**src/rtl/z16_mmio_gpio_responder.sv**
```systemverilog
// MMIO responder for the Z16 load/store path: LED (0x7A), button status (0x7C), press counter (0x7E).
// Reads are combinational from i_addr; the button pin is synchronised, debounced and latched as sticky events.
module z16_mmio_gpio_responder #(
    parameter int unsigned DEBOUNCE_CYCLES = 270000,
    parameter bit          BTN_ACTIVE_LOW  = 1'b1
) (
    input  logic        i_clk,
    input  logic        i_rst_n,
    input  logic [15:0] i_addr,
    input  logic        i_wen,
    input  logic        i_ren,
    input  logic [15:0] i_wdata,
    output logic [15:0] o_rdata,
    output logic        o_hit,
    input  logic        i_button_raw,
    output logic [5:0]  o_led,
    output logic        o_btn_event
);

    localparam int unsigned    CW       = $clog2(DEBOUNCE_CYCLES + 1);
    localparam logic [CW-1:0]  CNT_DONE = CW'(DEBOUNCE_CYCLES);
    localparam logic [CW-1:0]  CNT_ONE  = CW'(1);
    localparam logic [15:0]    ADDR_LED = 16'h007A;
    localparam logic [15:0]    ADDR_BTN = 16'h007C;
    localparam logic [15:0]    ADDR_CNT = 16'h007E;

    typedef enum logic [1:0] {STABLE_LO, WAIT_HI, STABLE_HI, WAIT_LO} db_state_t;

    db_state_t      db_state;
    logic [CW-1:0]  db_cnt;
    logic           btn_in;
    logic           btn_meta;
    logic           btn_s;
    logic           level;
    logic           press_sticky;
    logic           rel_sticky;
    logic [15:0]    press_cnt;
    logic           press_commit;
    logic           release_commit;
    logic           sel_led;
    logic           sel_btn;
    logic           sel_cnt;
    logic           rd_clr;
    logic           unused_wdata;

    assign unused_wdata = ^i_wdata[15:6];
    assign btn_in       = BTN_ACTIVE_LOW ? ~i_button_raw : i_button_raw;

    always_ff @(posedge i_clk or negedge i_rst_n) begin
        if (!i_rst_n) begin
            btn_meta <= 1'b0;
            btn_s    <= 1'b0;
        end else begin
            btn_meta <= btn_in;
            btn_s    <= btn_meta;
        end
    end

    // Commits happen on the edge where the (DEBOUNCE_CYCLES+1)-th equal sample is seen.
    assign press_commit   = (db_state == WAIT_HI) &&  btn_s && (db_cnt == CNT_DONE);
    assign release_commit = (db_state == WAIT_LO) && !btn_s && (db_cnt == CNT_DONE);

    always_ff @(posedge i_clk or negedge i_rst_n) begin
        if (!i_rst_n) begin
            db_state <= STABLE_LO;
            db_cnt   <= '0;
            level    <= 1'b0;
        end else begin
            case (db_state)
                STABLE_LO: begin
                    if (btn_s) begin
                        db_state <= WAIT_HI;
                        db_cnt   <= CNT_ONE;
                    end
                end
                WAIT_HI: begin
                    if (!btn_s) begin
                        db_state <= STABLE_LO;
                        db_cnt   <= '0;
                    end else if (db_cnt == CNT_DONE) begin
                        db_state <= STABLE_HI;
                        db_cnt   <= '0;
                        level    <= 1'b1;
                    end else begin
                        db_cnt <= db_cnt + CNT_ONE;
                    end
                end
                STABLE_HI: begin
                    if (!btn_s) begin
                        db_state <= WAIT_LO;
                        db_cnt   <= CNT_ONE;
                    end
                end
                WAIT_LO: begin
                    if (btn_s) begin
                        db_state <= STABLE_HI;
                        db_cnt   <= '0;
                    end else if (db_cnt == CNT_DONE) begin
                        db_state <= STABLE_LO;
                        db_cnt   <= '0;
                        level    <= 1'b0;
                    end else begin
                        db_cnt <= db_cnt + CNT_ONE;
                    end
                end
                default: begin
                    db_state <= STABLE_LO;
                    db_cnt   <= '0;
                end
            endcase
        end
    end

    assign sel_led = (i_addr == ADDR_LED);
    assign sel_btn = (i_addr == ADDR_BTN);
    assign sel_cnt = (i_addr == ADDR_CNT);
    assign rd_clr  = i_ren && sel_btn;

    // A new event wins over a same-edge clear-on-read; a counter store wins over a same-edge press.
    always_ff @(posedge i_clk or negedge i_rst_n) begin
        if (!i_rst_n) begin
            o_led        <= '0;
            press_sticky <= 1'b0;
            rel_sticky   <= 1'b0;
            press_cnt    <= '0;
        end else begin
            if (i_wen && sel_led)
                o_led <= i_wdata[5:0];

            if (press_commit)
                press_sticky <= 1'b1;
            else if (rd_clr)
                press_sticky <= 1'b0;

            if (release_commit)
                rel_sticky <= 1'b1;
            else if (rd_clr)
                rel_sticky <= 1'b0;

            if (i_wen && sel_cnt)
                press_cnt <= '0;
            else if (press_commit)
                press_cnt <= press_cnt + 16'd1;
        end
    end

    always_comb begin
        o_rdata = '0;
        if (sel_led)
            o_rdata = {10'b0, o_led};
        else if (sel_btn)
            o_rdata = {13'b0, rel_sticky, press_sticky, level};
        else if (sel_cnt)
            o_rdata = press_cnt;
    end

    assign o_hit       = sel_led || sel_btn || sel_cnt;
    assign o_btn_event = press_sticky;

endmodule

```
**config.mk**
```make
export PLATFORM = ihp-sg13g2
export DESIGN_NAME = z16_mmio_gpio_responder
export DESIGN_NICKNAME = d
export VERILOG_FILES = /design/src/rtl/z16_mmio_gpio_responder.sv
export SDC_FILE = /design/constraint.sdc
export NUM_CORES = 1
export LEC_CHECK = 0
export BUFFER_PORTS_ARGS = -buffer_cell sg13g2_buf_2
export CAP_MARGIN = 5
export CORE_MARGIN = 30
export CORE_UTILIZATION = 50
export DETAILED_ROUTE_END_ITERATION = 16
export PLACE_DENSITY = 0.86
export SLEW_MARGIN = 30
export SYNTH_ARGS = -nofsm -noshare
export SYNTH_HDL_FRONTEND = slang
export SYNTH_SLANG_ARGS = --single-unit
```
**constraint.sdc**
```tcl
create_clock -name i_clk -period 2.2 [get_ports i_clk]
set_input_delay 0.44 -clock i_clk [delete_from_list [all_inputs] [get_ports i_clk]]
set_output_delay 0.44 -clock i_clk [all_outputs]
set_load 0.01 [all_outputs]
```
==> flow_summary.json, run 1 <==
{
  "die_w_um": 160.8,
  "setup_viol": 0,
  "wl_metal4_um": 294,
  "p_per_area_mw_per_mm2": 276.5,
  "antennaDiodeCount": 0,
  "antenna_left": 0,
  "clk_pin_slew_ns": 0.04,
  "crit_fanout": 8,
  "post-route-drc-count": 0,
  "arrival_ns": 1.55,
  "io_buffers": 50,
  "period_needed_ns": 1.992,
  "clock_latency_ns": 0.23,
  "max_slew.worst_pin.slew_ns": 0.3840,
  "critPathKind": "primary input to output pin",
  "wire_per_inst_um": 27.35,
  "register_area_mm2": 0.002351,
  "fin_util_pct": 57.42,
  "die-area_mm2": 0.02586,
  "wirelength_um": 10340,
  "cts_max_level": 3,
  "grt_overflow": 0,
  "multi_input_area_mm2": 0.002506,
  "finalPower_mw": 1.565,
  "syn2layout_area_growth_pct": 11.43,
  "synth_cell_types": 30,
  "antenna_found_initial": 0,
  "highest_layer": "Metal4",
  "outcome": "completed",
  "core_mm2": 0.009859,
  "ys_ff_latch": 48,
  "max_slew_margin_pct": 84.68,
  "taps": 0,
  "rows": 26,
  "cts_tree": "done",
  "yosys_warnings": 1,
  "first_global_vias": 2479,
  "cts-hold-fix-buffers": 0,
  "io_pins": 61,
  "hold_viol": 0,
  "layout.nets": 417,
  "skew_ns": 0.005629,
  "endpoint_kind": "output pin",
  "synthCells": 314,
  "track_usage_pct": 5.317,
  "worst_slack_ns": 0.2083,
  "die_y_um": 160.8,
  "grt_first_pass_wirelength_um": 15900,
  "cts.sinks": 48,
  "finalMaxSlewViolations": 0,
  "metal2_length_um": 5290,
  "preCtsSetupSlack_ns": 0.09452,
  "via_count": 2477,
  "period_share_pct": 90.53,
  "dp_cells": 369,
  "place_area_mm2": 0.005519,
  "startpoint_type": "primary input",
  "drive_above_1_share_pct": 17.72,
  "fin_area_mm2": 0.005661,
  "avgSynthCellArea_um2": 16.18,
  "rsz0062_at_grt": "false",
  "metal3_length_um": 4753,
  "dp_hpwl_um": 8047,
  "fin_tns_setup_ns": 0,
  "drt-initial-drc-count": 140,
  "clock-root-buffer": "buf_4",
  "synth_nets": 351,
  "yosysSeqAreaShare_pct": 46.29,
  "cts_buffers": 9,
  "p_leak_nw": 289.4,
  "hold_ws_ns": 0.2000,
  "cts_buffer_depth": 2,
  "vias_per_cell": 6.553,
  "grt_max_degree": 9,
  "vdd_drop_max_mv": 2.509,
  "hp-class": "flop to flop",
  "required_ns": 1.76,
  "nFillCells": 539,
  "synth_area_mm2": 0.005080,
  "gp_congestion": 0.5970,
  "start_util_pct": 51.53,
  "drv_fanout": 0,
  "final_cells": 378,
  "cap_violations": 0,
  "max_freq_mhz": 502.1,
  "dr.pass1.iters": 4
}
==> final cells by class <==
| type | count | area share (%) |
|---|---|---|
| sequential | 48 | 41.54 |
| inverter | 15 | 1.442 |
| multi-input combinational | 237 | 44.26 |
| clock buffer | 9 | 2.308 |
| timing repair buffer | 69 | 10.45 |
==> timing repair <==
item	CTS	global route
setup buffers	0	0
resized for setup	0	1
setup endpoints to repair	0	8
hold endpoints to repair	0	0
==> synth_stat cells, drive strengths merged <==
cell    instances  area [µm²]
dfrbpq         48        2351
o21ai          29       263.1
nor2           27       196.0
nand2          24       174.2
a21oi          20       181.4
and2           19       172.4
mux2           16       290.3
inv            15       81.65
nand4          15       163.3
buf            14       152.4
nand3          14       127.0
nor4           12       196.0
nor2b           8       72.58
xor2            8       116.1
a21o            7       88.91
or3             7       88.91
and3            6       76.20
and4            6       87.09
a22oi           4       43.39
nor3            4       36.29
nand2b          3       27.22
nand3b          3       38.10
or2             3       27.22
or4             1       14.52
xnor2           1       14.52
==> critical path: stages <==
cell and delay (ns):
buf_2 0.06, nor4_2 0.14, nand4_1 0.25, nor4_2 0.25
buf_1 0.21, and2_1 0.12, buf_2 0.08
==> flip-flops by register name (all words and copies together), names as in the netlist <==
signal,count
db_state,2
btn_meta,1
db_cnt,19
o_led,6
level,1
btn_s,1
press_cnt,16
o_btn_event,1
rel_sticky,1
==> power by group <==
part | total [mW] | switching [mW] | internal, mW
logic | 0.0816 | 0.0468 | 0.0347
registers | 1.15 | 0.00747 | 1.14
clock network | 0.335 | 0.184 | 0.150
total | 1.57 | 0.238 | 1.33
==> cell families after synthesis <==
family | synth area share [%]
and+or+nand+nor | 29.47
DFF | 46.29
AOI/OAI and AO/OA | 11.35
xor gates and xnor gates | 2.572
muxes | 5.714
buffers and inverters | 4.607
==> metal layers <==
| metal | global-route usage (%) | vias to the layer above |
|---|---|---|
| Metal4 | 0.03460 | 0 |
| Metal5 | 0 | - |
| Metal3 | 8.692 | 71 |
| Metal2 | 13.01 | 1126 |
| Metal1 | - | 1280 |
==> path summary, 6_finish.rpt <==
check,cells after the start,slack (ns),start,endpoint
max,7,0.21,i_addr[14],o_rdata[8]
min,0,0.20,btn_meta$_DFF_PN0_,btn_s$_DFF_PN0_
max reg2reg,6,0.55,db_cnt[11]$_DFFE_PN0P_,press_cnt[9]$_DFFE_PN0P_
min reg2reg,0,0.20,btn_meta$_DFF_PN0_,btn_s$_DFF_PN0_
max in group asynchronous,3,1.24,i_rst_n,db_cnt[13]$_DFFE_PN0P_
min in group asynchronous,1,0.41,i_rst_n,db_cnt[2]$_DFFE_PN0P_
==> cell usage in the layout (no fill, tap or decap) <==
master	Yosys	layout
nand4_1	15	15
nor4_1	6	5
and4_1	6	6
a22oi_1	4	4
nor2_1	27	27
or3_1	7	7
and3_2	1	1
nand2b_1	3	3
inv_1	15	15
or2_1	3	3
nor4_2	6	7
buf_4	2	9
nor2b_1	8	8
a21o_1	7	7
and3_1	5	5
buf_1	8	19
mux2_1	16	16
a21oi_1	20	20
and2_1	19	19
xor2_1	8	8
nand2_1	24	24
or4_1	1	1
xnor2_1	1	1
dfrbpq_1	48	48
o21ai_1	29	29
nand3_1	14	14
nand3b_1	3	3
buf_2	2	50
nor3_1	4	4
Power figures use the tool's default switching activity.
==> run 2: changes to the inputs <==
--- a/config.mk
+++ b/config.mk
@@ -5,12 +5,13 @@
 export SDC_FILE = /design/constraint.sdc
 export NUM_CORES = 1
 export LEC_CHECK = 0
+export ABC_AREA = 1
 export BUFFER_PORTS_ARGS = -buffer_cell sg13g2_buf_2
 export CAP_MARGIN = 5
 export CORE_MARGIN = 30
 export CORE_UTILIZATION = 50
 export DETAILED_ROUTE_END_ITERATION = 16
-export PLACE_DENSITY = 0.86
+export PLACE_DENSITY = 0.78
 export SLEW_MARGIN = 30
 export SYNTH_ARGS = -nofsm -noshare
 export SYNTH_HDL_FRONTEND = slang
==> run 2 against run 1 <==
  * Fmax is essentially flat
  * Total power shrank 0.52%
  * Clock power shrank 1%
  * Non-clock buffer count shrank 6
  * Via count shrank 4.3%
  * Sequential share of layout area grew 1.8 points
  * Combinational power shrank 36%
  * First-iteration DRC count shrank 3.6%
  * Critical endpoint is now o_rdata[14]
  * Clock skew shrank 0.0017 ns
  * Global-route usage shrank 0.37 points
  * Synthesized area shrank 6.0%
==> flow_summary.json, run 2 <==
{
  "grt_max_degree": 9,
  "rrSetupSlack_ns": 0.72,
  "wire_per_inst_um": 22.41,
  "grt_overflow": 0,
  "drv_fanout": 0,
  "largest_register_ffs": 19,
  "dp_cells": 390,
  "cts_resized": 0,
  "synth_xor_area_share_pct": 1.216,
  "synth_compound_area_share_pct": 9.420,
  "fin_util_pct": 58.86,
  "preCtsSetupSlack_ns": 0.2047,
  "period_share_pct": 90.62,
  "synth_comb_area_leader": "simple AND/OR/NAND/NOR gates",
  "start_util_pct": 51.86,
  "die_w_um": 157.7,
  "track_usage_pct": 4.951,
  "vias_per_cell": 5.942,
  "cts.sinks": 48,
  "p_per_area_mw_per_mm2": 287.3,
  "finalPower_mw": 1.557,
  "die_y_um": 157.7,
  "synth_nets": 367,
  "dp_hpwl_um": 7377,
  "final_cells": 399,
  "skew_ns": 0.003932,
  "max_slew.worst_pin.slew_ns": 0.2664,
  "clock-root-buffer": "buf_4",
  "arrival_ns": 1.55,
  "syn2layout_area_growth_pct": 13.49,
  "io_pins": 61,
  "gp_congestion": 0.5896,
  "setup_viol": 0,
  "yosys_warnings": 1,
  "synth_area_mm2": 0.004776,
  "cts-hold-fix-buffers": 0,
  "yosysSeqAreaShare_pct": 49.24,
  "layout.nets": 438,
  "mostFrequentLayoutCells": "buf_2, inv_1, dfrbpq_1",
  "post-route-drc-count": 0,
  "core_mm2": 0.009208,
  "avgSynthCellArea_um2": 14.47,
  "synth.most_common_cell": "inv_1",
  "cts_setup_buffers": 0,
  "crit_fanout": 8,
  "drive_above_1_share_pct": 20.80,
  "clk_pin_slew_ns": 0.05,
  "rsz0062_at_grt": "false",
  "synthMuxAreaShare_pct": 2.280,
  "netlist_top_cells_count": "inv_1, dfrbpq_1, nor2_1",
  "synth.top_cells.by_area": "dfrbpq_1, nor2_1, nand2_1",
  "critPathKind": "primary input to output pin",
  "cts_buffer_depth": 2,
  "first_global_vias": 2394,
  "wirelength_um": 8943,
  "cts_tree": "done",
  "rows": 25,
  "required_ns": 1.76,
  "clock_latency_ns": 0.22,
  "nFillCells": 519,
  "fin_tns_setup_ns": 0,
  "synth-simple-area-share_pct": 30.89,
  "cap_violations": 0,
  "outcome": "completed",
  "antenna_left": 0,
  "startpoint_type": "primary input",
  "hold_viol": 0,
  "reg_top3": "db_cnt x19, press_cnt x16, o_led x6",
  "drt-initial-drc-count": 135,
  "endpoint_kind": "output pin",
  "cts_max_level": 3,
  "mostFrequentLayoutCell": "buf_2",
  "synth_top_area_share_pct": 49.24,
  "r2r_cells": 11,
  "top_register": "db_cnt",
  "p_leak_nw": 256.7,
  "synth_top_cell_by_area": "dfrbpq_1",
  "finalMaxSlewViolations": 0,
  "hold_depth": 0,
  "synth_cell_types": 29,
  "io_buffers": 50,
  "max_slew_margin_pct": 89.38,
  "dr.pass1.iters": 4,
  "die-area_mm2": 0.02488,
  "antenna_found_initial": 0,
  "synthCells": 330,
  "taps": 0,
  "ys_ff_latch": 48,
  "max_freq_mhz": 501.6,
  "grt_first_pass_wirelength_um": 13980,
  "ys.flop_type": "dfrbpq_1",
  "antennaDiodeCount": 0,
  "via_count": 2371,
  "vdd_drop_max_mv": 3.909,
  "worst_slack_ns": 0.2064,
  "period_needed_ns": 1.994,
  "cts_buffers": 9,
  "hp-class": "flop to flop"
}
-- run 2: logic make-up (layout without fill, tap and decap cells) --
family / after synthesis / in the layout
compound gates: 47 / 47
xor+xnor: 4 / 4
buf+inv: 56 / 125
flops: 48 / 48
mux: 6 / 6
simple gates: 169 / 169
-- run 2: power breakdown --
group	internal [mW]	total (mW)	switching, mW
clock network	0.150	0.330	0.179
logic	0.0198	0.0523	0.0324
registers	1.17	1.17	0.00374
total	1.34	1.56	0.215
-- run 2: worst paths after layout --
| check | start | end |
|---|---|---|
| worst max-delay path | i_addr[10] | o_rdata[14] |
| worst min-delay path | btn_meta$_DFF_PN0_ | btn_s$_DFF_PN0_ |
| min in group asynchronous | i_rst_n | db_cnt[16]$_DFFE_PN0P_ |
| max in group asynchronous | i_rst_n | o_led[4]$_DFFE_PN0P_ |
| worst max register to register | press_cnt[0]$_DFFE_PN0P_ | press_cnt[15]$_DFFE_PN0P_ |
| worst min register to register | btn_meta$_DFF_PN0_ | btn_s$_DFF_PN0_ |
-- run 2: metrics by stage --
| stage | hold slack (ns) | instance area, µm² |
|---|---|---|
| floorplan | 0.1836 | 4776 |
| global placement | 0.1863 | 5289 |
| detailed placement | 0.1889 | 5289 |
| CTS | 0.2027 | 5420 |
| global route | 0.2047 | 5420 |
| finish | 0.1995 | 5420 |
-- run 2: worst max-delay path: stages --
cell and delay (ns):
buf_2 0.06, or4_1 0.21, nor2_2 0.08, nand2_1 0.09, nor2_1 0.16, inv_1 0.16
buf_1 0.17, nor2_1 0.09, buf_2 0.10
-- run 2: cell type report --
cell class	count	area [µm²]	share of cell area, %
timing repair buffer	63	549.8	10.14
clock buffer	9	130.6	2.410
inverter	53	295.7	5.457
sequential	48	2351	43.39
multi-input combinational	226	2092	38.60
-- run 2: per-layer routing --
metal	track usage [%]	wire, µm	up-vias
Metal3	8.495	4275	24
Metal4	0	87	0
Metal5	0	0	-
Metal2	11.64	4580	1092
Metal1	-	-	1255
==> run 3: changes to the inputs <==
--- a/config.mk
+++ b/config.mk
@@ -8,10 +8,10 @@
 export ABC_AREA = 1
 export BUFFER_PORTS_ARGS = -buffer_cell sg13g2_buf_2
 export CAP_MARGIN = 5
-export CORE_MARGIN = 30
 export CORE_UTILIZATION = 50
 export DETAILED_ROUTE_END_ITERATION = 16
-export PLACE_DENSITY = 0.78
+export PLACE_DENSITY = 0.82
+export RECOVER_POWER = 25
 export SLEW_MARGIN = 30
 export SYNTH_ARGS = -nofsm -noshare
 export SYNTH_HDL_FRONTEND = slang
==> run 3 against run 2 <==
  * Sequential power barely moved
  * Register-to-register slack got worse by 0.07 ns
  * Critical path depth unchanged
  * Global-route usage is 1.9 points higher
  * Core utilization is essentially flat
  * Highest routed layer unchanged
  * Hold slack improved by 0.0058 ns
  * First-iteration DRC count is 34% higher
  * Cell count unchanged
  * Count of clock-buffer cells in the layout unchanged
==> flow_summary.json, run 3 (synthesized netlist as in run 2, its figures left out) <==
{
  "period_share_pct": 89.48,
  "drv_fanout": 0,
  "taps": 0,
  "crit_fanout": 7,
  "core_mm2": 0.009208,
  "rows": 25,
  "setup_viol": 0,
  "r2r_start": "db_cnt[18]$_DFFE_PN0P_",
  "antenna_left": 0,
  "cts_buffer_depth": 2,
  "grt_overflow": 0,
  "metal3_length_um": 3916,
  "vdd_drop_max_mv": 2.923,
  "clock_latency_ns": 0.23,
  "layout.nets": 438,
  "p_per_area_mw_per_mm2": 287.8,
  "finalMaxSlewViolations": 0,
  "rrSetupSlack_ns": 0.65,
  "cap_violations": 0,
  "startpoint_type": "primary input",
  "track_usage_pct": 6.883,
  "wl_metal4_um": 163,
  "hp-class": "flop to flop",
  "cts-hold-fix-buffers": 0,
  "syn2layout_area_growth_pct": 13.45,
  "wire_per_inst_um": 21.62,
  "antenna_found_initial": 0,
  "die-area_mm2": 0.01762,
  "io_buffers": 50,
  "clk_pin_slew_ns": 0.05,
  "dr.pass1.iters": 4,
  "die_y_um": 132.7,
  "worstHoldStart": "btn_meta$_DFF_PN0_",
  "required_ns": 1.76,
  "vias_per_cell": 5.927,
  "period_needed_ns": 1.968,
  "die_w_um": 132.7,
  "reg_top3": "db_cnt x19, press_cnt x16, o_led x6",
  "post-route-drc-count": 0,
  "top_register": "db_cnt",
  "fin_tns_setup_ns": 0,
  "drt-initial-drc-count": 181,
  "outcome": "completed",
  "cts_resized": 0,
  "first_global_vias": 2350,
  "hold_viol": 0,
  "cts_setup_buffers": 0,
  "cts_tree": "done",
  "metal2_length_um": 4548,
  "endpoint_kind": "output pin",
  "reg2reg_to": "press_cnt[5]$_DFFE_PN0P_",
  "hold_ws_ns": 0.2052,
  "cts_max_level": 3,
  "start_util_pct": 51.86,
  "grt_max_degree": 9,
  "drive_above_1_share_pct": 20.55,
  "mostFrequentLayoutCells": "buf_2, inv_1, dfrbpq_1",
  "max_freq_mhz": 508.0,
  "max_slew.worst_pin.slew_ns": 0.2975,
  "mostFrequentLayoutCell": "buf_2",
  "cts_buffers": 9,
  "holdPathEnd": "btn_s$_DFF_PN0_",
  "skew_ns": 0.006424,
  "critPathKind": "primary input to output pin",
  "gp_congestion": 0.4814,
  "preCtsSetupSlack_ns": 0.2547,
  "rsz0062_at_grt": "false",
  "via_count": 2365,
  "highest_layer": "Metal4",
  "arrival_ns": 1.53,
  "wirelength_um": 8627,
  "antennaDiodeCount": 0,
  "hold_depth": 0,
  "worst_slack_ns": 0.2315,
  "finalPower_mw": 1.559,
  "clock-root-buffer": "buf_4",
  "cts.sinks": 48,
  "dp_hpwl_um": 6838,
  "max_slew_margin_pct": 88.14,
  "p_leak_nw": 257.4,
  "grt_first_pass_wirelength_um": 13910,
  "r2r_cells": 10,
  "largest_register_ffs": 19,
  "io_pins": 61
}
run 3: final cells by class:
class	count	area, µm²
clock buffer	9	130.6
timing repair buffer	63	547.9
inverter	53	295.7
multi-input combinational	226	2092
sequential	48	2351
fill	518	3790
run 3: power breakdown:
part	internal (mW)	switching, mW
combinational	0.0194	0.0337
sequential	1.17	0.00365
clock	0.150	0.181
total	1.34	0.218
run 3: worst max-delay path, cell delays in order:
cell and delay [ns]:
buf_2 0.06, or4_1 0.21, nor2_2 0.08, nand2_1 0.09
nor2_1 0.16, inv_1 0.17, buf_2 0.15, nor2_1 0.07
buf_2 0.10
run 3: per-layer routing:
metal	track usage, %	vias to the layer above
Metal5	0	-
Metal3	10.96	35
Metal2	17.33	1071
Metal1	-	1259
Metal4	0	0
run 3: worst max path at each step:
| stage | endpoint | slack, ns | startpoint |
|---|---|---|---|
| final | o_rdata[9] | 0.23 | i_addr[10] |
| after floorplan | o_rdata[10] | 0.53 | i_addr[10] |
| after detailed placement | o_rdata[11] | 0.25 | i_addr[10] |
| after CTS | o_rdata[11] | 0.25 | i_addr[10] |
| after global routing | o_rdata[11] | 0.13 | i_addr[10] |
| after global placement | o_rdata[10] | 0.28 | i_addr[10] |
run 3: metrics by stage:
step / cells / utilization (%) / instance area, µm²
2_1_floorplan: 330 / - / 4776
3_3_place_gp: 390 / 57.44 / 5289
3_5_place_dp: 390 / 57.44 / 5289
4_1_cts: 399 / 58.86 / 5420
5_1_grt: 399 / 58.84 / 5418
6_report: 399 / 58.84 / 5418
